`src/rtl/morse_encode_transmit.sv`:
```
// Morse keyer: latches a packed word of character codes and keys it out on `signal`
// using dit/dah/word durations counted in `ce` ticks.
module morse_encode_transmit #(
  parameter int unsigned CHAR_W      = 6,
  parameter int unsigned MAX_CHARS   = 6,
  parameter int unsigned PULSE_CNT_W = 16
) (
  input  logic                          clk,
  input  logic                          sclr,
  input  logic                          ce,
  input  logic [PULSE_CNT_W-1:0]        dit_time,
  input  logic [PULSE_CNT_W-1:0]        dah_time,
  input  logic [PULSE_CNT_W-1:0]        word_time,
  input  logic                          start,
  input  logic [CHAR_W*MAX_CHARS-1:0]   word,
  output logic                          signal,
  output logic                          busy,
  output logic                          done,
  output logic                          error
);

  localparam int unsigned SlotW = (MAX_CHARS > 1) ? $clog2(MAX_CHARS) : 1;
  localparam int unsigned WordW = CHAR_W * MAX_CHARS;

  typedef enum logic [2:0] {
    StIdle,
    StLoad,
    StMark,
    StGap,
    StWordGap,
    StDone
  } state_e;

  state_e                 state_q;
  logic [WordW-1:0]       word_q;
  logic [SlotW-1:0]       slot_q;
  logic [4:0]             pat_q;   // remaining elements, current one at bit 4
  logic [2:0]             rem_q;   // elements left including current; 0 = inter-char gap
  logic [PULSE_CNT_W-1:0] cnt_q;

  // {length[2:0], pattern[4:0]}; pattern right-aligned, 1 = dah, MSB-first
  function automatic logic [7:0] rom(input logic [CHAR_W-1:0] code);
    logic [7:0] r;
    case (32'(code))
      1:  r = {3'd2, 5'b00001};  // A
      2:  r = {3'd4, 5'b01000};  // B
      3:  r = {3'd4, 5'b01010};  // C
      4:  r = {3'd3, 5'b00100};  // D
      5:  r = {3'd1, 5'b00000};  // E
      6:  r = {3'd4, 5'b00010};  // F
      7:  r = {3'd3, 5'b00110};  // G
      8:  r = {3'd4, 5'b00000};  // H
      9:  r = {3'd2, 5'b00000};  // I
      10: r = {3'd4, 5'b00111};  // J
      11: r = {3'd3, 5'b00101};  // K
      12: r = {3'd4, 5'b00100};  // L
      13: r = {3'd2, 5'b00011};  // M
      14: r = {3'd2, 5'b00010};  // N
      15: r = {3'd3, 5'b00111};  // O
      16: r = {3'd4, 5'b00110};  // P
      17: r = {3'd4, 5'b01101};  // Q
      18: r = {3'd3, 5'b00010};  // R
      19: r = {3'd3, 5'b00000};  // S
      20: r = {3'd1, 5'b00001};  // T
      21: r = {3'd3, 5'b00001};  // U
      22: r = {3'd4, 5'b00001};  // V
      23: r = {3'd3, 5'b00011};  // W
      24: r = {3'd4, 5'b01001};  // X
      25: r = {3'd4, 5'b01011};  // Y
      26: r = {3'd4, 5'b01100};  // Z
      27: r = {3'd5, 5'b11111};  // 0
      28: r = {3'd5, 5'b01111};  // 1
      29: r = {3'd5, 5'b00111};  // 2
      30: r = {3'd5, 5'b00011};  // 3
      31: r = {3'd5, 5'b00001};  // 4
      32: r = {3'd5, 5'b00000};  // 5
      33: r = {3'd5, 5'b10000};  // 6
      34: r = {3'd5, 5'b11000};  // 7
      35: r = {3'd5, 5'b11100};  // 8
      36: r = {3'd5, 5'b11110};  // 9
      default: r = 8'd0;
    endcase
    return r;
  endfunction

  function automatic logic is_valid(input logic [CHAR_W-1:0] code);
    return (32'(code) >= 1) && (32'(code) <= 36);
  endfunction

  function automatic logic [PULSE_CNT_W-1:0] dur(input logic [PULSE_CNT_W-1:0] d);
    return (d == '0) ? PULSE_CNT_W'(1) : d;
  endfunction

  // Highest non-empty slot at or below slot_q, and whether any valid code lies below slot_q.
  logic              found;
  logic [SlotW-1:0]  found_idx;
  logic [CHAR_W-1:0] found_code;
  logic [CHAR_W-1:0] code_i;
  logic              later_valid;
  logic [7:0]        rom_w;
  logic [2:0]        load_len;
  logic [4:0]        load_pat;

  always_comb begin
    found       = 1'b0;
    found_idx   = '0;
    found_code  = '0;
    code_i      = '0;
    later_valid = 1'b0;
    for (int i = 0; i < int'(MAX_CHARS); i++) begin
      code_i = word_q[i*CHAR_W +: CHAR_W];
      if ((code_i != '0) && (i <= int'(slot_q))) begin
        found      = 1'b1;
        found_idx  = SlotW'(i);
        found_code = code_i;
      end
      if (is_valid(code_i) && (i < int'(slot_q))) later_valid = 1'b1;
    end
    rom_w    = rom(found_code);
    load_len = rom_w[7:5];
    load_pat = rom_w[4:0] << (3'd5 - load_len);
  end

  always_ff @(posedge clk) begin
    if (sclr) begin
      state_q <= StIdle;
      word_q  <= '0;
      slot_q  <= '0;
      pat_q   <= '0;
      rem_q   <= '0;
      cnt_q   <= '0;
      signal  <= 1'b0;
      busy    <= 1'b0;
      done    <= 1'b0;
      error   <= 1'b0;
    end else begin
      done <= 1'b0;
      unique case (state_q)
        StIdle: begin
          if (start) begin
            word_q  <= word;
            slot_q  <= SlotW'(MAX_CHARS - 1);
            error   <= 1'b0;
            busy    <= 1'b1;
            state_q <= StLoad;
          end
        end
        StLoad: begin
          if (!found) begin
            cnt_q   <= dur(word_time);
            state_q <= StWordGap;
          end else if (is_valid(found_code)) begin
            slot_q  <= found_idx;
            pat_q   <= load_pat;
            rem_q   <= load_len;
            cnt_q   <= load_pat[4] ? dur(dah_time) : dur(dit_time);
            signal  <= 1'b1;
            state_q <= StMark;
          end else begin
            // Invalid code: skip it, one LOAD cycle per invalid slot
            error <= 1'b1;
            if (found_idx == '0) begin
              cnt_q   <= dur(word_time);
              state_q <= StWordGap;
            end else begin
              slot_q <= found_idx - SlotW'(1);
            end
          end
        end
        StMark: begin
          if (ce) begin
            if (cnt_q == PULSE_CNT_W'(1)) begin
              signal <= 1'b0;
              if (rem_q > 3'd1) begin
                pat_q   <= pat_q << 1;
                rem_q   <= rem_q - 3'd1;
                cnt_q   <= dur(dit_time);
                state_q <= StGap;
              end else if (later_valid) begin
                rem_q   <= 3'd0;
                cnt_q   <= dur(dah_time);
                state_q <= StGap;
              end else begin
                cnt_q   <= dur(word_time);
                state_q <= StWordGap;
              end
            end else begin
              cnt_q <= cnt_q - PULSE_CNT_W'(1);
            end
          end
        end
        StGap: begin
          if (ce) begin
            if (cnt_q == PULSE_CNT_W'(1)) begin
              if (rem_q == 3'd0) begin
                slot_q  <= slot_q - SlotW'(1);
                state_q <= StLoad;
              end else begin
                cnt_q   <= pat_q[4] ? dur(dah_time) : dur(dit_time);
                signal  <= 1'b1;
                state_q <= StMark;
              end
            end else begin
              cnt_q <= cnt_q - PULSE_CNT_W'(1);
            end
          end
        end
        StWordGap: begin
          if (ce) begin
            if (cnt_q == PULSE_CNT_W'(1)) begin
              busy    <= 1'b0;
              done    <= 1'b1;
              state_q <= StDone;
            end else begin
              cnt_q <= cnt_q - PULSE_CNT_W'(1);
            end
          end
        end
        StDone: state_q <= StIdle;
        default: state_q <= StIdle;
      endcase
    end
  end

endmodule

```
`config.mk`:
```
export PLATFORM = asap7
export DESIGN_NAME = morse_encode_transmit
export DESIGN_NICKNAME = d
export VERILOG_FILES = /design/src/rtl/morse_encode_transmit.sv
export SDC_FILE = /design/constraint.sdc
export NUM_CORES = 1
export LEC_CHECK = 0
export ABC_CLOCK_PERIOD_IN_PS = 2190
export BUFFER_PORTS_ARGS = -buffer_cell BUFx2_ASAP7_75t_R
export CAP_MARGIN = 15
export CORE_ASPECT_RATIO = 1.25
export CORE_MARGIN = 1
export CORE_UTILIZATION = 63
export CORNER = WC
export CTS_CLUSTER_DIAMETER = 25
export DETAILED_ROUTE_END_ITERATION = 10
export HOLD_SLACK_MARGIN = 2.0
export PLACE_DENSITY_LB_ADDON = 0.25
export REMOVE_ABC_BUFFERS = 1
export SLEW_MARGIN = 15
export SYNTH_ARGS = -nofsm -noshare
export SYNTH_HDL_FRONTEND = slang
export SYNTH_SLANG_ARGS = --single-unit
```
`constraint.sdc`:
```
# times in ps, capacitances in fF
create_clock -name clk -period 2190 [get_ports clk]
set_clock_uncertainty 5 [all_clocks]
set_input_delay 219 -clock clk [delete_from_list [all_inputs] [get_ports clk]]
set_output_delay 219 -clock clk [all_outputs]
set_load 10 [all_outputs]
```
`asap7_excerpts/config.mk`:
```
# Some lines of asap7/config.mk
# A value set with ?= is a default, which the design's own settings replace.
export DONT_USE_CELLS          = *x1p*_ASAP7* *xp*_ASAP7*
export DONT_USE_CELLS          += SDF* ICG*
export MIN_ROUTING_LAYER       ?= M2
export MIN_CLK_ROUTING_LAYER   ?= M4
export MAX_ROUTING_LAYER       ?= M7
```
`asap7_excerpts/tech.lef`:
```
# Some lines of asap7/lef/asap7_tech_1x_201209.lef
LAYER M2
  TYPE ROUTING ;
  DIRECTION HORIZONTAL ;
  WIDTH 0.018 ;
  PITCH 0.045 0.036 ;
END M2
LAYER M3
  TYPE ROUTING ;
  DIRECTION VERTICAL ;
  PITCH 0.036 ;
  WIDTH 0.018 ;
END M3
LAYER M4
  TYPE ROUTING ;
  DIRECTION HORIZONTAL ;
  PITCH 0.048 ;
  WIDTH 0.024 ;
END M4
LAYER M5
  TYPE ROUTING ;
  DIRECTION VERTICAL ;
  PITCH 0.048 ;
  WIDTH 0.024 ;
END M5
LAYER M6
  TYPE ROUTING ;
  DIRECTION HORIZONTAL ;
  PITCH 0.064 ;
  WIDTH 0.032 ;
END M6
LAYER M7
  TYPE ROUTING ;
  DIRECTION VERTICAL ;
  PITCH 0.064 ;
  WIDTH 0.032 ;
  TYPE ROUTING ;
  DIRECTION VERTICAL ;
END M7
# Some lines of asap7/lef/asap7sc7p5t_28_R_1x_220121a.lef
SITE asap7sc7p5t
  CLASS CORE ;
  SIZE 0.054 BY 0.270 ;
END asap7sc7p5t
```
`asap7_excerpts/setRC.tcl`:
```
# Some lines of asap7/setRC.tcl
# Resistance in kohm and capacitance in fF, per um of wire. Final timing uses extracted values instead.
set_layer_rc -layer M2 -resistance 4.62311E-02 -capacitance 1.84542E-01
set_layer_rc -layer M3 -resistance 3.63251E-02 -capacitance 1.53955E-01
set_layer_rc -layer M4 -resistance 2.03083E-02 -capacitance 1.89434E-01
set_layer_rc -layer M5 -resistance 1.93005E-02 -capacitance 1.71593E-01
set_layer_rc -layer M6 -resistance 1.18619E-02 -capacitance 1.76146E-01
set_layer_rc -layer M7 -resistance 1.25311E-02 -capacitance 1.47030E-01
set_wire_rc -signal -resistance 3.23151E-02 -capacitance 1.73323E-01
set_wire_rc -clock -resistance 5.13971E-02 -capacitance 1.44549E-01
```
`asap7_excerpts/cells.lib`:
```
/* Excerpt of the cell library that the flow read, with its values unchanged. It holds, for a
   selection of cell families, the type with the most instances after synthesis of the first run. It
   also covers part of the worst setup path after layout of the first run. Some of that path's arcs
   have their delay table, with only the index points near the path's slews and loads. Of an arc's
   conditions, only those that set its delay on the path are kept. Units and nominal conditions, the
   same in each file, are given once. Everything else is left out. */
/* asap7/lib/NLDM/asap7sc7p5t_AO_RVT_SS_nldm_211120.lib.gz */
library (asap7sc7p5t_AO_RVT_SS_nldm_211120) {
  delay_model : table_lookup;
  capacitive_load_unit (1,ff);
  leakage_power_unit : "1pW";
  time_unit : "1ps";
  voltage_unit : "1V";
  input_threshold_pct_fall : 50;
  input_threshold_pct_rise : 50;
  nom_temperature : 100;
  nom_voltage : 0.63;
  output_threshold_pct_fall : 50;
  output_threshold_pct_rise : 50;
  slew_lower_threshold_pct_fall : 10;
  slew_lower_threshold_pct_rise : 10;
  slew_upper_threshold_pct_fall : 90;
  slew_upper_threshold_pct_rise : 90;
  operating_conditions (PVT_0P63V_100C) {
    process : 1;
    temperature : 100;
    voltage : 0.63;
  }
  lu_table_template (delay_template_7x7_x1) {
    variable_1 : input_net_transition;
    variable_2 : total_output_net_capacitance;
  }
  cell (AO21x1_ASAP7_75t_R) {
    area : 0.08748;
    leakage_power () {
      value : 1595.57;
    }
    pin (Y) {
      direction : output;
      function : "(A1 * A2) + (B)";
    }
    pin (A1) {
      direction : input;
      capacitance : 0.514506;
      rise_capacitance : 0.514506;
      fall_capacitance : 0.50706;
    }
    pin (A2) {
      direction : input;
      capacitance : 0.528252;
      rise_capacitance : 0.528014;
      fall_capacitance : 0.528252;
    }
    pin (B) {
      direction : input;
      capacitance : 0.529141;
      rise_capacitance : 0.525341;
      fall_capacitance : 0.529141;
    }
  }
  cell (AO21x2_ASAP7_75t_R) {
    area : 0.10206;
    pin (Y) {
      direction : output;
      function : "(A1 * A2) + (B)";
      timing () {
        related_pin : "A1";
        timing_sense : positive_unate;
        timing_type : combinational;
        cell_fall (delay_template_7x7_x1) {
          index_1 ("160, 320");
          index_2 ("23.04, 46.08");
          values ( \
            "132.026, 188.08", \
            "153.721, 209.833" \
          );
        }
      }
    }
    pin (A1) {
      direction : input;
      capacitance : 0.514953;
      rise_capacitance : 0.514953;
      fall_capacitance : 0.508024;
    }
    pin (A2) {
      direction : input;
      capacitance : 0.529686;
      rise_capacitance : 0.529686;
      fall_capacitance : 0.529582;
    }
    pin (B) {
      direction : input;
      capacitance : 0.530288;
      rise_capacitance : 0.526534;
      fall_capacitance : 0.530288;
    }
  }
  cell (AO221x1_ASAP7_75t_R) {
    area : 0.1458;
    pin (Y) {
      direction : output;
      function : "(A1 * A2) + (B1 * B2) + (C)";
      timing () {
        related_pin : "C";
        timing_sense : positive_unate;
        timing_type : combinational;
        when : "(A1 * !A2 * B1 * !B2)";
        cell_fall (delay_template_7x7_x1) {
          index_1 ("160, 320");
          index_2 ("0.72, 1.44");
          values ( \
            "71.2987, 77.32", \
            "86.3335, 92.8805" \
          );
        }
      }
    }
    pin (A1) {
      direction : input;
      capacitance : 0.437155;
      rise_capacitance : 0.434319;
      fall_capacitance : 0.437155;
    }
    pin (A2) {
      direction : input;
      capacitance : 0.404668;
      rise_capacitance : 0.403759;
      fall_capacitance : 0.404668;
    }
    pin (B1) {
      direction : input;
      capacitance : 0.483656;
      rise_capacitance : 0.483545;
      fall_capacitance : 0.483656;
    }
    pin (B2) {
      direction : input;
      capacitance : 0.451061;
      rise_capacitance : 0.451061;
      fall_capacitance : 0.44697;
    }
    pin (C) {
      direction : input;
      capacitance : 0.447895;
      rise_capacitance : 0.443705;
      fall_capacitance : 0.447895;
    }
  }
  cell (AO32x1_ASAP7_75t_R) {
    area : 0.11664;
    pin (Y) {
      direction : output;
      function : "(A1 * A2 * A3) + (B1 * B2)";
      timing () {
        related_pin : "A1";
        timing_sense : positive_unate;
        timing_type : combinational;
        when : "(A2 * A3 * B1 * !B2)";
        cell_fall (delay_template_7x7_x1) {
          index_1 ("20, 40, 80");
          index_2 ("5.76, 11.52, 23.04");
          values ( \
            "72.8121, 101.182, 157.067", \
            "77.4911, 105.854, 161.746", \
            "86.3003, 114.846, 170.697" \
          );
        }
      }
    }
    pin (A1) {
      direction : input;
      capacitance : 0.466978;
      rise_capacitance : 0.464106;
      fall_capacitance : 0.466978;
    }
    pin (A2) {
      direction : input;
      capacitance : 0.382854;
      rise_capacitance : 0.382854;
      fall_capacitance : 0.380172;
    }
    pin (A3) {
      direction : input;
      capacitance : 0.431154;
      rise_capacitance : 0.431154;
      fall_capacitance : 0.427334;
    }
    pin (B1) {
      direction : input;
      capacitance : 0.415392;
      rise_capacitance : 0.415392;
      fall_capacitance : 0.415157;
    }
    pin (B2) {
      direction : input;
      capacitance : 0.373094;
      rise_capacitance : 0.373094;
      fall_capacitance : 0.368904;
    }
  }
}
/* asap7/lib/NLDM/asap7sc7p5t_INVBUF_RVT_SS_nldm_220122.lib.gz */
library (asap7sc7p5t_INVBUF_RVT_SS_nldm_211120) {
  cell (BUFx2_ASAP7_75t_R) {
    area : 0.0729;
    leakage_power () {
      value : 1885.9;
    }
    pin (Y) {
      direction : output;
      function : "A";
    }
    pin (A) {
      direction : input;
      capacitance : 0.5065;
      rise_capacitance : 0.5065;
      fall_capacitance : 0.506375;
    }
  }
}
/* asap7/lib/NLDM/asap7sc7p5t_OA_RVT_SS_nldm_211120.lib.gz */
library (asap7sc7p5t_OA_RVT_SS_nldm_211120) {
  lu_table_template (delay_template_7x7_x1) {
    variable_1 : input_net_transition;
    variable_2 : total_output_net_capacitance;
  }
  cell (OA211x2_ASAP7_75t_R) {
    area : 0.11664;
    pin (Y) {
      direction : output;
      function : "(A1 * B * C) + (A2 * B * C)";
      timing () {
        related_pin : "A1";
        timing_sense : positive_unate;
        timing_type : combinational;
        cell_fall (delay_template_7x7_x1) {
          index_1 ("20, 40");
          index_2 ("1.44, 2.88");
          values ( \
            "52.2261, 58.3237", \
            "56.8861, 62.9885" \
          );
        }
      }
    }
    pin (A1) {
      direction : input;
      capacitance : 0.452518;
      rise_capacitance : 0.450054;
      fall_capacitance : 0.452518;
    }
    pin (A2) {
      direction : input;
      capacitance : 0.481403;
      rise_capacitance : 0.481403;
      fall_capacitance : 0.480953;
    }
    pin (B) {
      direction : input;
      capacitance : 0.364942;
      rise_capacitance : 0.364942;
      fall_capacitance : 0.359935;
    }
    pin (C) {
      direction : input;
      capacitance : 0.375156;
      rise_capacitance : 0.375156;
      fall_capacitance : 0.368269;
    }
  }
}
/* asap7/lib/NLDM/asap7sc7p5t_SEQ_RVT_SS_nldm_220123.lib */
library (asap7sc7p5t_SEQ_RVT_SS_nldm_220123) {
  lu_table_template (delay_template_7x7) {
    variable_1 : input_net_transition;
    variable_2 : total_output_net_capacitance;
  }
  cell (DFFHQNx1_ASAP7_75t_R) {
    area : 0.2916;
    pin (QN) {
      direction : output;
      function : "IQN";
      timing () {
        related_pin : "CLK";
        timing_sense : non_unate;
        timing_type : rising_edge;
        cell_rise (delay_template_7x7) {
          index_1 ("20, 40, 80");
          index_2 ("11.52, 23.04");
          values ( \
            "153.635, 227.579", \
            "160.434, 234.392", \
            "170.79, 244.732" \
          );
        }
      }
    }
    pin (CLK) {
      direction : input;
      capacitance : 0.446638;
      rise_capacitance : 0.446567;
      fall_capacitance : 0.446638;
    }
    pin (D) {
      direction : input;
      capacitance : 0.524726;
      rise_capacitance : 0.524726;
      fall_capacitance : 0.518657;
    }
    ff (IQN,IQNN) {
      clocked_on : "CLK";
      next_state : "!D";
    }
  }
}
/* asap7/lib/NLDM/asap7sc7p5t_SIMPLE_RVT_SS_nldm_211120.lib.gz */
library (asap7sc7p5t_SIMPLE_RVT_SS_nldm_211120) {
  lu_table_template (delay_template_7x7_x1) {
    variable_1 : input_net_transition;
    variable_2 : total_output_net_capacitance;
  }
  cell (AND2x2_ASAP7_75t_R) {
    area : 0.08748;
    leakage_power () {
      value : 2258.46;
    }
    pin (Y) {
      direction : output;
      function : "(A * B)";
    }
    pin (A) {
      direction : input;
      capacitance : 0.447496;
      rise_capacitance : 0.447496;
      fall_capacitance : 0.437154;
    }
    pin (B) {
      direction : input;
      capacitance : 0.490388;
      rise_capacitance : 0.489888;
      fall_capacitance : 0.490388;
    }
  }
  cell (AND4x1_ASAP7_75t_R) {
    area : 0.10206;
    pin (Y) {
      direction : output;
      function : "(A * B * C * D)";
      timing () {
        related_pin : "B";
        timing_sense : positive_unate;
        timing_type : combinational;
        cell_rise (delay_template_7x7_x1) {
          index_1 ("80, 160, 320");
          index_2 ("1.44, 2.88");
          values ( \
            "64.2542, 75.4826", \
            "77.0123, 88.434", \
            "96.5832, 108.334" \
          );
        }
      }
    }
    pin (A) {
      direction : input;
      capacitance : 0.553061;
      rise_capacitance : 0.552403;
      fall_capacitance : 0.553061;
    }
    pin (B) {
      direction : input;
      capacitance : 0.510941;
      rise_capacitance : 0.510941;
      fall_capacitance : 0.502132;
    }
    pin (C) {
      direction : input;
      capacitance : 0.507309;
      rise_capacitance : 0.507309;
      fall_capacitance : 0.496968;
    }
    pin (D) {
      direction : input;
      capacitance : 0.526481;
      rise_capacitance : 0.526481;
      fall_capacitance : 0.514802;
    }
  }
  cell (NAND2x1_ASAP7_75t_R) {
    area : 0.08748;
    leakage_power () {
      value : 1019.9;
    }
    pin (Y) {
      direction : output;
      function : "(!A) + (!B)";
    }
    pin (A) {
      direction : input;
      capacitance : 0.924899;
      rise_capacitance : 0.924899;
      fall_capacitance : 0.89242;
    }
    pin (B) {
      direction : input;
      capacitance : 0.924444;
      rise_capacitance : 0.924352;
      fall_capacitance : 0.924444;
    }
  }
  cell (NOR2x1_ASAP7_75t_R) {
    area : 0.08748;
    pin (Y) {
      direction : output;
      function : "(!A * !B)";
      timing () {
        related_pin : "A";
        timing_sense : negative_unate;
        timing_type : combinational;
        cell_fall (delay_template_7x7_x1) {
          index_1 ("40, 80");
          index_2 ("5.76, 11.52");
          values ( \
            "49.8647, 77.89", \
            "65.5221, 93.3472" \
          );
        }
      }
    }
    pin (A) {
      direction : input;
      capacitance : 0.940205;
      rise_capacitance : 0.913092;
      fall_capacitance : 0.940205;
    }
    pin (B) {
      direction : input;
      capacitance : 0.955654;
      rise_capacitance : 0.955654;
      fall_capacitance : 0.953931;
    }
  }
}
```
; Use of the excerpt's cells after synthesis of the first run
[synth_cell_usage]
columns = lib_cell, n, total_area_um2
row1 = AO21x1, 123, 10.760
row2 = NAND2x1, 89, 7.786
row3 = BUFx2, 86, 6.269
row4 = AND2x2, 73, 6.386
row5 = DFFHQNx1, 70, 20.412
row6 = OA211x2, 69, 8.048
row7 = NOR2x1, 28, 2.449
row8 = AO221x1, 20, 2.916
row9 = AND4x1, 18, 1.837
row10 = AO32x1, 11, 1.283
row11 = AO21x2, 1, 0.102
row12 = other types (30), 274, 31.099
row13 = total, 862, 99.348

; Cell delays on the worst setup path of the routed design of the first run
; Extracted parasitics: loads include the wires, and delays are computed at the effective capacitance, not at the whole load.
[layout_path_start]
kind = flip-flop to flip-flop
launch_clk_at_ps = 93.9
[layout_path_arcs]
columns = lib_cell, pins, edges, input_wire_delay_ps, input_transition_ps, fanout, load_fF, cell_delay_ps
row1 = DFFHQNx1, CLK->QN, rise->rise, 0.0, 36.3, 17, 12.78, 166.0
row2 = AO21x1, B->Y, rise->rise, 1.9, 201.9, 8, 6.70, 92.6
row3 = AO21x1, B->Y, rise->rise, 0.9, 105.9, 15, 11.09, 108.9
row4 = AND4x1, B->Y, rise->rise, 1.7, 170.8, 4, 2.41, 86.0
row5 = AO32x1, B2->Y, rise->rise, 0.1, 49.7, 3, 2.21, 55.1
row6 = NOR2x1, A->Y, rise->fall, 0.3, 44.1, 12, 7.77, 60.5
row7 = AND2x2, B->Y, fall->fall, 0.8, 91.9, 5, 3.85, 62.1
row8 = AO32x1, A1->Y, fall->fall, 0.2, 30.1, 16, 14.76, 117.8
row9 = AO21x2, A1->Y, fall->fall, 2.9, 165.5, 32, 33.03, 153.1
row10 = AO221x1, C->Y, fall->fall, 4.3, 189.1, 1, 0.60, 73.0
row11 = OA211x2, A1->Y, fall->fall, 0.1, 21.6, 1, 0.63, 49.2
[layout_path_end]
arrival_ps = 1131.2
t_required_ps = 2277.3
setup_slack_ps = 1146.1

==> results of run 1 <==
[final cells by class]
class,count,share of cell area (%)
Multi-Input combinational cell,652,67.23
Sequential cell,70,19.91
Timing Repair Buffer,97,6.942
Tap cell,102,2.902
Inverter,37,1.593
Clock buffer,10,1.010
Clock inverter,5,0.4125
[metrics by stage]
stage,cells,hold WS [ps]
after CTS,973,81.51
after global routing,973,84.14
after detailed placement,958,80.43
after floorplan,759,75.31
after global placement,958,81.30
final,973,81.33
[Yosys cell counts, types with 3 or more instances]
cell type	instances
AND2x2	73
AND3x1	34
AND4x1	18
AND5x1	4
AO21x1	123
AO221x1	20
AO32x1	11
AOI211x1	13
AOI21x1	25
AOI221x1	16
AOI22x1	3
BUFx2	86
BUFx3	9
BUFx6f	5
DFFHQNx1	70
INVx1	37
NAND2x1	89
NOR2x1	28
OA211x2	69
OA21x2	37
OA31x2	3
OAI21x1	18
OR2x2	12
OR3x1	9
OR4x1	12
OR5x1	5
XNOR2x2	13
[state kept, by name, summed over array words and instances (netlist names)]
name and flops:
pat_q 5, error 1, word_q 36, cnt_q 16, slot_q 3, busy 1, done 1, rem_q 3
state_q 3, signal 1
[layout by cell type (no fill, tap or decap), types with 13 or more instances in the layout]
master and n:
AND4x1 18, BUFx2 96, AOI221x1 16, AOI211x1 13
AND3x1 34, AO21x1 122, XNOR2x2 13, OA21x2 37
NOR2x1 28, AOI21x1 25, INVx1 36, NAND2x1 89
AO221x1 20, AND2x2 73, OAI21x1 18, DFFHQNx1 70
OA211x2 69
[path summary, 6_finish.rpt]
| path | startpoint | end | slack, ps | depth (start not counted) |
|---|---|---|---|---|
| max | slot_q[2] | cnt_q[0] | 1146 | 10 |
| min | pat_q[2] | pat_q[2] | 81 | 1 |
| min reg2reg | pat_q[2] | pat_q[2] | 81 | 1 |
| max reg2reg | slot_q[2] | cnt_q[0] | 1146 | 10 |
[cells by family after synthesis]
family	after synthesis	share of synthesized area (%)
AOI/OAI and AO/OA	350	40.75
and+or+nand+nor	287	26.17
buffers and inverters	140	10.11
DFF	70	20.55
xor gates and xnor gates	15	2.421
[per-layer routing]
metal,vias up,routed length (µm)
M3,762,1271
M5,0,103
M6,0,0
M1,3140,-
M7,-,0
M4,120,276
M2,4461,744
[worst max-delay path: cells and delay by family (launching register included)]
family	cells	cell delay [ps]
AO/OA/AOI/OAI	7	650
AND/OR/NAND/NOR	3	209
flip-flops	1	166
==> reports/qor.csv, run 1 <==
stage,metric,value,unit
layout,layout.nets,955,
sta,rsz0062_at_grt,no,
clock_network,cts-resized-gates,0,
yosys,synth_area_leader_cell,DFFHQNx1,
sta,slew_headroom,20.19,%
setup_path,critPathSlowestCell,DFFHQNx1,
routing,drcViolationCount,0,
global_routing,grt_busiest_layer,M3,
routing,drt.antenna.violating_nets,0,
routing,first_pass_iters,4,
global_routing,grt_pass1_wl,3.748,mm
layout,drive_above_1_share,38.46,%
sta,final.setup.worst_slack,1146,ps
yosys,syn_avg_cell_area,0.1153,µm²
floorplan,num_rows,51,
setup_path,end_kind,flop,
global_routing,use_m3,30.30,%
clock_network,cts_tree,built,
yosys,netlist-cell-type-count,41,
routing,wl_per_cell,2.461,µm
sta,fmax,958.0,MHz
sta,setup_viol,0,
setup_path,start_kind,flop,
layout,final_area,102.5,µm²
clock_network,htreeDepth,3,
routing,via_count,8483,
floorplan,coreArea,153.9,µm²
layout,antenna_cells,0,
setup_path,worstPathMaxFanout,32,
clock_network,clk_latency,95,ps
global_routing,track_usage,13.48,%
clock_network,cts_buffers,9,
global_routing,grt_max_degree,65,
sta,finalSetupTns,0,ps
floorplan,die_x,13.23,µm
yosys,synth_seq_cells,70,
place,placed_area,101.0,µm²
yosys,yosysSeqAreaShare,20.55,%
sta,min_period,1044,ps
setup_path,cp.required,2277,ps
floorplan,die-area,212.2,µm²
routing,via_per_inst,8.718,
place,io_buffers,91,
place,gp_congestion,0.6115,
routing,first_iter_violations,225,
routing,finalWirelength,2.395,mm
worst_hold_path,hold_path_class,flop to flop,
clock_network,ctsHoldBuffers,0,
yosys,yosys_warnings,1,
setup_path,crit_type,flop to flop,
yosys,post_synth_inst_count,862,
run_status,status,completed,
clock_network,cts_setup_buffers,0,
floorplan,pin_count,92,
clock_network,path_clk_slew,38,ps
sta,tightestPinTransition,255.4,ps
place,dp_hpwl,1.780,mm
yosys,synthTopCellsByArea,"DFFHQNx1, AO21x1, OA211x2, NAND2x1, AND2x2",
layout,register_area,20.41,µm²
floorplan,start_util,64.54,%
clock_network,clock_path_buffers,2,
setup_path,path_cells,"AO21x1, AO21x1, AND4x1, AO32x1, NOR2x1, AND2x2, AO32x1, AO21x2, AO221x1, OA211x2",
layout,multi_input_area,68.91,µm²
global_routing,grt_pass1_vias,7793,
layout,area_growth,3.170,%
layout,num-fill-cells,850,
layout,fin_util,66.59,%
yosys,synth_ff_type,DFFHQNx1,
yosys,synth_area,99.35,µm²
global_routing,use_m2,27.17,%
clock_network,cts_sinks,70,
sta,slew_viol_final,0,
global_routing,overflow,0,
sta,finalHoldViolCount,0,
yosys,synthArstFlopShare,0,%
global_routing,grt_use_m4,3.164,%
job,maxCapViolations,0,
setup_path,max_stage_delay,166,ps
sta,fin_crit_sh,47.67,%
setup_path,worst_ep_arrival_time,1131,ps
yosys,synth_top_area_share,20.55,%
place,post-place-ws,1163,ps
clock_network,root_buffer,BUFx4,
floorplan,die_h,16.04,µm
Power of run 1 is not shown: default switching activity piles up to over one toggle a cycle in this logic, so the estimate is an artifact.
==> inputs of run 2 (changes only) <==
--- a/config.mk
+++ b/config.mk
@@ -5,12 +5,13 @@
 export SDC_FILE = /design/constraint.sdc
 export NUM_CORES = 1
 export LEC_CHECK = 0
-export ABC_CLOCK_PERIOD_IN_PS = 2190
+export ABC_AREA = 1
+export ABC_CLOCK_PERIOD_IN_PS = 1072
 export BUFFER_PORTS_ARGS = -buffer_cell BUFx2_ASAP7_75t_R
 export CAP_MARGIN = 15
 export CORE_ASPECT_RATIO = 1.25
 export CORE_MARGIN = 1
-export CORE_UTILIZATION = 63
+export CORE_UTILIZATION = 61
 export CORNER = WC
 export CTS_CLUSTER_DIAMETER = 25
 export DETAILED_ROUTE_END_ITERATION = 10
==> constraint.sdc (replaced) <==
# times in ps, capacitances in fF
create_clock -name clk -period 1072 [get_ports clk]
set_clock_uncertainty 5 [all_clocks]
set_input_delay 107.2 -clock clk [delete_from_list [all_inputs] [get_ports clk]]
set_output_delay 107.2 -clock clk [all_outputs]
set_load 10 [all_outputs]
==> run 2 against run 1 <==
  * Final cell count grew 19%
  * Worst setup slack lost 1100 ps
  * Area after synthesis grew 12%
  * Critical endpoint is now cnt_q[10]
  * Utilization shrank 0.65 points
  * Count of clock-buffer cells in the layout grew 2
  * Wire length grew 5.0%
  * Non-clock buffer count grew 11
  * Die area grew 13%
==> reports/qor.csv, run 2 <==
stage,metric,value,unit,change
routing,drcViolationCount,0,,unchanged
floorplan,start_util,62.27,%,-2.3 points
layout,reg.largest.list,"word_q x36, cnt_q x16, pat_q x5",,
sta,fin_crit_sh,92.73,%,+45 points
clock_network,root_buffer,BUFx4,,
layout,register_area,20.41,µm²,unchanged
layout,fin_util,65.94,%,-0.65 points
layout,layoutNonFillerInstCount,1156,,+19%
yosys,yosys.area_share.simple,28.55,%,+2.4 points
worst_hold_path,hold-path-endpoint,word_q[14],,
place,dp_hpwl,1.934,mm,+8.6%
yosys,netlist-cell-type-count,37,,-9.8%
global_routing,track_usage,13.04,%,-0.44 points
floorplan,num_rows,55,,+7.8%
clock_network,clock_path_buffers,2,,unchanged
layout,drive_above_1_share,27.25,%,-11 points
routing,drt.antenna.violating_nets,0,,unchanged
yosys,synth_xor_area_share,1.591,%,-0.83 points
layout,largest_reg_flops,36,,unchanged
clock_network,cts_sinks,70,,unchanged
layout,area_growth,5.893,%,
sta,min_period,994.0,ps,-49.84 ps
yosys,synth_comb_area_leader,compound AO/OA/AOI/OAI gates,,
yosys,synth_most_common_cell,INVx1,,
setup_path,cp_common_cell,AOI21x1,,
sta,fmax,1006,MHz,+5.0%
setup_path,worst_ep_arrival_time,1065,ps,-67 ps
sta,finalHoldViolCount,0,,unchanged
clock_network,ctsHoldBuffers,0,,unchanged
sta,slew_headroom,24.92,%,+4.7 points
yosys,synth-adder-area-share,0,%,unchanged
yosys,synth_area,110.9,µm²,+12%
yosys,post_synth_inst_count,1013,,+18%
setup_path,start_kind,flop,,
global_routing,grt_max_degree,34,,-48%
place,post-place-ws,88.78,ps,-1074 ps
sta,slew_viol_final,0,,unchanged
floorplan,pin_count,92,,unchanged
floorplan,coreArea,178.0,µm²,+16%
yosys,synth_seq_cells,70,,unchanged
yosys,yosysSeqAreaShare,18.41,%,-2.1 points
setup_path,crit_type,flop to flop,,
clock_network,cts_tree,built,,
global_routing,grt_pass1_vias,8520,,+9.3%
routing,first_pass_iters,6,,+2
layout,layout_commonest_cell,INVx1,,
layout,multi_input_area,77.36,µm²,+12%
clock_network,cts_setup_buffers,0,,unchanged
yosys,syn_avg_cell_area,0.1094,µm²,-5.1%
routing,via_per_inst,7.593,,-13%
place,placed_area,114.5,µm²,+13%
layout,regMostFlops,word_q,,
setup_path,rr_startpoint,slot_q[2],,
place,place_inst,1140,,+19%
layout,num-fill-cells,1059,,+25%
routing,finalWirelength,2.515,mm,+5.0%
setup_path,critPathSlowestCell,DFFHQNx1,,
worst_hold_path,whs_path_depth,2,,+1
clock_network,htreeDepth,3,,unchanged
yosys,yosys_warnings,1,,unchanged
routing,via_count,8777,,+3.5%
sta,rsz0062_at_grt,no,,
setup_path,max_stage_delay,136,ps,-30 ps
layout,final_area,117.4,µm²,+15%
worst_hold_path,hold_path_class,input pin to flop,,
run_status,status,completed,,
sta,setup_viol,0,,unchanged
setup_path,path_cells,"NAND2x2, NOR2x2, AOI21x1, NOR2x1, OAI21x1, NAND2x1, AOI21x1, NAND2x1, NOR2x1, AND2x2, INVx2, NAND2x2, OAI21x1, AOI21x1, BUFx3, NAND3x1, AOI21x1, OAI21x1, AOI21x1",,
global_routing,overflow,0,,unchanged
global_routing,grt_pass1_wl,3.987,mm,+6.4%
layout,final_cell_mix,"INVx1, NAND2x1, BUFx2",,
sta,tightestPinTransition,240.2,ps,-15.13 ps
yosys,synth.top_cells.by_count,"INVx1, NAND2x1, AO21x1, AOI21x1, OAI21x1",,
place,gp_congestion,0.5774,,-5.6%
sta,final.setup.worst_slack,77.96,ps,-1068 ps
worst_hold_path,min-delay-start,word[14],,
place,io_buffers,91,,unchanged
setup_path,cp.required,1143,ps,-1135 ps
yosys,synthTopCellsByArea,"DFFHQNx1, AOI21x1, OAI21x1, NAND2x1, AO21x1",,
yosys,synthArstFlopShare,0,%,unchanged
layout,layout.nets,1129,,+18%
routing,first_iter_violations,215,,-4.4%
setup_path,worstPathMaxFanout,12,,-63%
setup_path,end_kind,flop,,
job,maxCapViolations,0,,unchanged
routing,wl_per_cell,2.176,µm,-12%
clock_network,path_clk_slew,42,ps,+3 ps
floorplan,die-area,240.0,µm²,+13%
yosys,synth_top_area_share,18.41,%,-2.1 points
floorplan,die_x,14.06,µm,+6.2%
yosys,synth_area_leader_cell,DFFHQNx1,,
clock_network,cts_buffers,9,,unchanged
setup_path,regToRegSetupSlack,78,ps,-1068 ps
layout,antenna_cells,0,,unchanged
setup_path,r2r_cells,19,,+9
yosys,synth_compound_area_share,39.64,%,-1.1 points
floorplan,die_h,17.07,µm,+6.4%
setup_path,reg2reg_to,cnt_q[10],,
clock_network,cts-resized-gates,0,,unchanged
yosys,synth_ff_type,DFFHQNx1,,
clock_network,clk_latency,97,ps,+2 ps
[run 2: cell types whose count changed after synthesis, moves of 12 or more]
| cell | change |
|---|---|
| INVx1 | +82 |
| OAI21x1 | +67 |
| AOI21x1 | +62 |
| NOR2x1 | +30 |
| NAND3x1 | +24 |
| AO21x1 | -23 |
| OA211x2 | -23 |
| AO221x1 | -19 |
| NAND2x1 | +19 |
| AND2x2 | -15 |
| OA21x2 | -12 |
[run 2: per-stage QoR]
stage | setup TNS (ps) | hold WS (ps)
final | 0 | 48.60
after global routing | 0 | 42.76
after CTS | 0 | 46.92
after detailed placement | 0 | 84.43
after global placement | 0 | 82.92
after floorplan | -635.0 | 79.19
[run 2: how the worst max path moves through the flow]
stage / startpoint / to / slack (ps) / cells after the start
5_1_grt: slot_q[2] / cnt_q[7] / 29 / 19
2_1_floorplan: slot_q[2] / cnt_q[15] / -47 / 14
3_3_place_gp: slot_q[2] / cnt_q[9] / 106 / 19
3_5_place_dp: slot_q[2] / cnt_q[8] / 89 / 19
6_report: slot_q[2] / cnt_q[10] / 78 / 19
4_1_cts: slot_q[2] / cnt_q[4] / 85 / 19
[run 2: layout make-up]
| class | instances | share of cell area (%) |
|---|---|---|
| flip-flops and latches | 70 | 17.39 |
| clock buffers | 12 | 1.900 |
| well taps | 110 | 2.733 |
| multi-input cells | 727 | 65.90 |
| clock inverters | 4 | 0.5589 |
| inverters | 125 | 4.745 |
| repair buffers | 108 | 6.769 |
[run 2: worst max-delay path, delay by kind of cell, from the launching register on]
family | cells | cell delay [ps]
buffers and inverters | 2 | 100
DFF | 1 | 136
AOI/OAI and AO/OA | 8 | 368
and+or+nand+nor | 9 | 353
[run 2: routing by layer]
layer  wire, µm  track usage, %
M3         1412           31.16
M6            0               0
M4          232           2.650
M2          784           25.30
M7            0               0
M5           85           3.368
[run 2: kinds of logic after synthesis]
| family | count (synthesis) |
|---|---|
| buf+inv | 216 |
| compound gates | 389 |
| flops | 70 |
| simple gates | 327 |
| xor+xnor | 11 |
Power of run 2 is left out for the same reason.
==> inputs of run 3 (changes only) <==
--- a/config.mk
+++ b/config.mk
@@ -6,7 +6,7 @@
 export NUM_CORES = 1
 export LEC_CHECK = 0
 export ABC_AREA = 1
-export ABC_CLOCK_PERIOD_IN_PS = 1072
+export ABC_CLOCK_PERIOD_IN_PS = 1060
 export BUFFER_PORTS_ARGS = -buffer_cell BUFx2_ASAP7_75t_R
 export CAP_MARGIN = 15
 export CORE_ASPECT_RATIO = 1.25
==> constraint.sdc (replaced) <==
# times in ps, capacitances in fF
create_clock -name clk -period 1060 [get_ports clk]
set_clock_uncertainty 5 [all_clocks]
set_input_delay 106 -clock clk [delete_from_list [all_inputs] [get_ports clk]]
set_output_delay 106 -clock clk [all_outputs]
set_load 10 [all_outputs]
==> run 3 against run 2 <==
  * Via count grew 1.0%
  * Count of clock-buffer cells in the layout shrank 2
  * Maximum frequency shrank 0.38%
  * Highest routed layer unchanged
  * Utilization shrank 0.12 points
==> reports/qor.csv, run 3 (same netlist as run 2, synthesis figures left out) <==
stage,metric,value,unit,change
run_status,status,completed,,
global_routing,track_usage,12.76,%,-0.28 points
routing,wl_per_cell,2.130,µm,-2.1%
routing,first_iter_violations,160,,-26%
setup_path,end_kind,flop,,
setup_path,crit_type,flop to flop,,
floorplan,pin_count,92,,unchanged
global_routing,grt_use_m4,2.750,%,+0.10 points
sta,min_period,997.8,ps,+3.760 ps
setup_path,start_kind,flop,,
place,dp_hpwl,1.911,mm,-1.2%
clock_network,clk_latency,96,ps,about the same
routing,finalWirelength,2.469,mm,-1.8%
global_routing,grt_max_degree,34,,unchanged
global_routing,overflow,0,,unchanged
sta,setup_viol,0,,unchanged
routing,drcViolationCount,0,,unchanged
sta,final.setup.worst_slack,62.20,ps,-15.76 ps
layout,reg.largest.list,"word_q x36, cnt_q x16, pat_q x5",,
setup_path,regToRegSetupSlack,62,ps,-16 ps
global_routing,grt_pass1_wl,3.934,mm,-1.3%
setup_path,cp.required,1129,ps,-13 ps
sta,fin_crit_sh,94.13,%,+1.4 points
setup_path,worstPathMaxFanout,13,,+1
setup_path,worst-path-buf-inv,3,,+1
sta,rsz0062_at_grt,no,,
layout,final_cell_mix,"INVx1, NAND2x1, BUFx2",,
global_routing,grt_pass1_vias,8410,,-1.3%
layout,fin_util,65.81,%,-0.12 points
floorplan,coreArea,178.0,µm²,unchanged
layout,area_growth,5.695,%,
sta,slew_headroom,26.30,%,+1.4 points
floorplan,die_h,17.07,µm,unchanged
place,place_inst,1141,,+0.088%
clock_network,cts-resized-gates,0,,unchanged
clock_network,cts_setup_buffers,0,,unchanged
clock_network,cts_buffers,9,,unchanged
layout,layout.nets,1132,,+0.27%
routing,first_pass_iters,4,,-2
layout,regMostFlops,word_q,,
global_routing,grt_busiest_layer,M3,,
layout,layoutNonFillerInstCount,1159,,+0.26%
routing,drt.antenna.violating_nets,0,,unchanged
place,post-place-ws,76.10,ps,-12.68 ps
sta,tightestPinTransition,235.8,ps,-4.397 ps
layout,largest_reg_flops,36,,unchanged
layout,layout_commonest_cell,INVx1,,
job,maxCapViolations,0,,unchanged
setup_path,worst_ep_arrival_time,1067,ps,+3 ps
worst_hold_path,min-delay-start,word[0],,
sta,hold_slack,48.69,ps,+0.09840 ps
setup_path,critPathSlowestCell,DFFHQNx1,,
sta,finalHoldViolCount,0,,unchanged
clock_network,root_buffer,BUFx4,,
setup_path,reg2reg_to,cnt_q[9],,
place,gp_congestion,0.5782,,+0.14%
setup_path,cp_top_family,compound AO/OA/AOI/OAI gates,,
clock_network,path_clk_slew,41,ps,about the same
setup_path,path_cells,"INVx1, NOR2x2, AOI21x1, BUFx2, NAND2x2, AOI21x1, OAI21x1, NAND2x2, OAI21x1, NAND2x1, AOI21x1, AOI21x1, AOI21x1, OAI21x1, BUFx3, NAND3x1, AOI21x1, OAI21x1, AOI21x1",,
layout,antenna_cells,0,,unchanged
floorplan,die_x,14.06,µm,unchanged
floorplan,die-area,240.0,µm²,unchanged
floorplan,num_rows,55,,unchanged
worst_hold_path,hold_path_class,input pin to flop,,
sta,slew_viol_final,0,,unchanged
place,io_buffers,91,,unchanged
clock_network,htreeDepth,3,,unchanged
setup_path,max_stage_delay,112,ps,-25 ps
clock_network,ctsHoldBuffers,0,,unchanged
routing,via_per_inst,7.651,,+0.76%
clock_network,cts_tree,built,,
layout,drive_above_1_share,27.45,%,+0.21 points
worst_hold_path,hold-path-endpoint,word_q[0],,
setup_path,cp_common_cell,AOI21x1,,
setup_path,r2r_cells,19,,unchanged
routing,via_count,8867,,+1.0%
floorplan,start_util,62.27,%,unchanged
setup_path,rr_startpoint,slot_q[0],,
global_routing,use_m3,29.97,%,-1.2 points
sta,fmax,1002,MHz,-0.38%
clock_network,clock_path_buffers,2,,unchanged
clock_network,cts_sinks,70,,unchanged
worst_hold_path,whs_path_depth,2,,unchanged
global_routing,use_m2,25.44,%,+0.14 points
[run 3: per-stage QoR]
step	TNS [ps]	instance area, µm²
detailed placement	0	114.5
CTS	0	116.9
global route	0	117.2
global placement	0	114.5
finish	0	117.2
floorplan	-854.7	103.3
[run 3: worst max-delay path by stage]
stage | startpoint | endpoint | slack [ps] | cells after the start
final | slot_q[0] | cnt_q[9] | 62 | 19
after global routing | slot_q[0] | cnt_q[13] | 15 | 19
after CTS | slot_q[0] | cnt_q[10] | 67 | 19
after detailed placement | slot_q[0] | cnt_q[9] | 76 | 19
after global placement | slot_q[0] | cnt_q[9] | 88 | 19
after floorplan | slot_q[2] | cnt_q[15] | -59 | 14
[run 3: final cells by class]
type                    count  area, µm²
fillers                  1059      60.86
clock buffers              10      1.356
inverters                 125      5.570
clock inverters             6      1.006
repair buffers            111      8.252
multi-input cells         727      77.36
flip-flops and latches     70      20.41
well taps                 110      3.208
[run 3: metal layers]
layer  wire length (µm)  vias to the layer above
M1                    -                     3503
M2                  803                     4764
M3                 1364                      530
M4                  231                       70
M5                   70                        0
M6                    0                        0
M7                    0                        -
Power of run 3 is left out for the same reason.
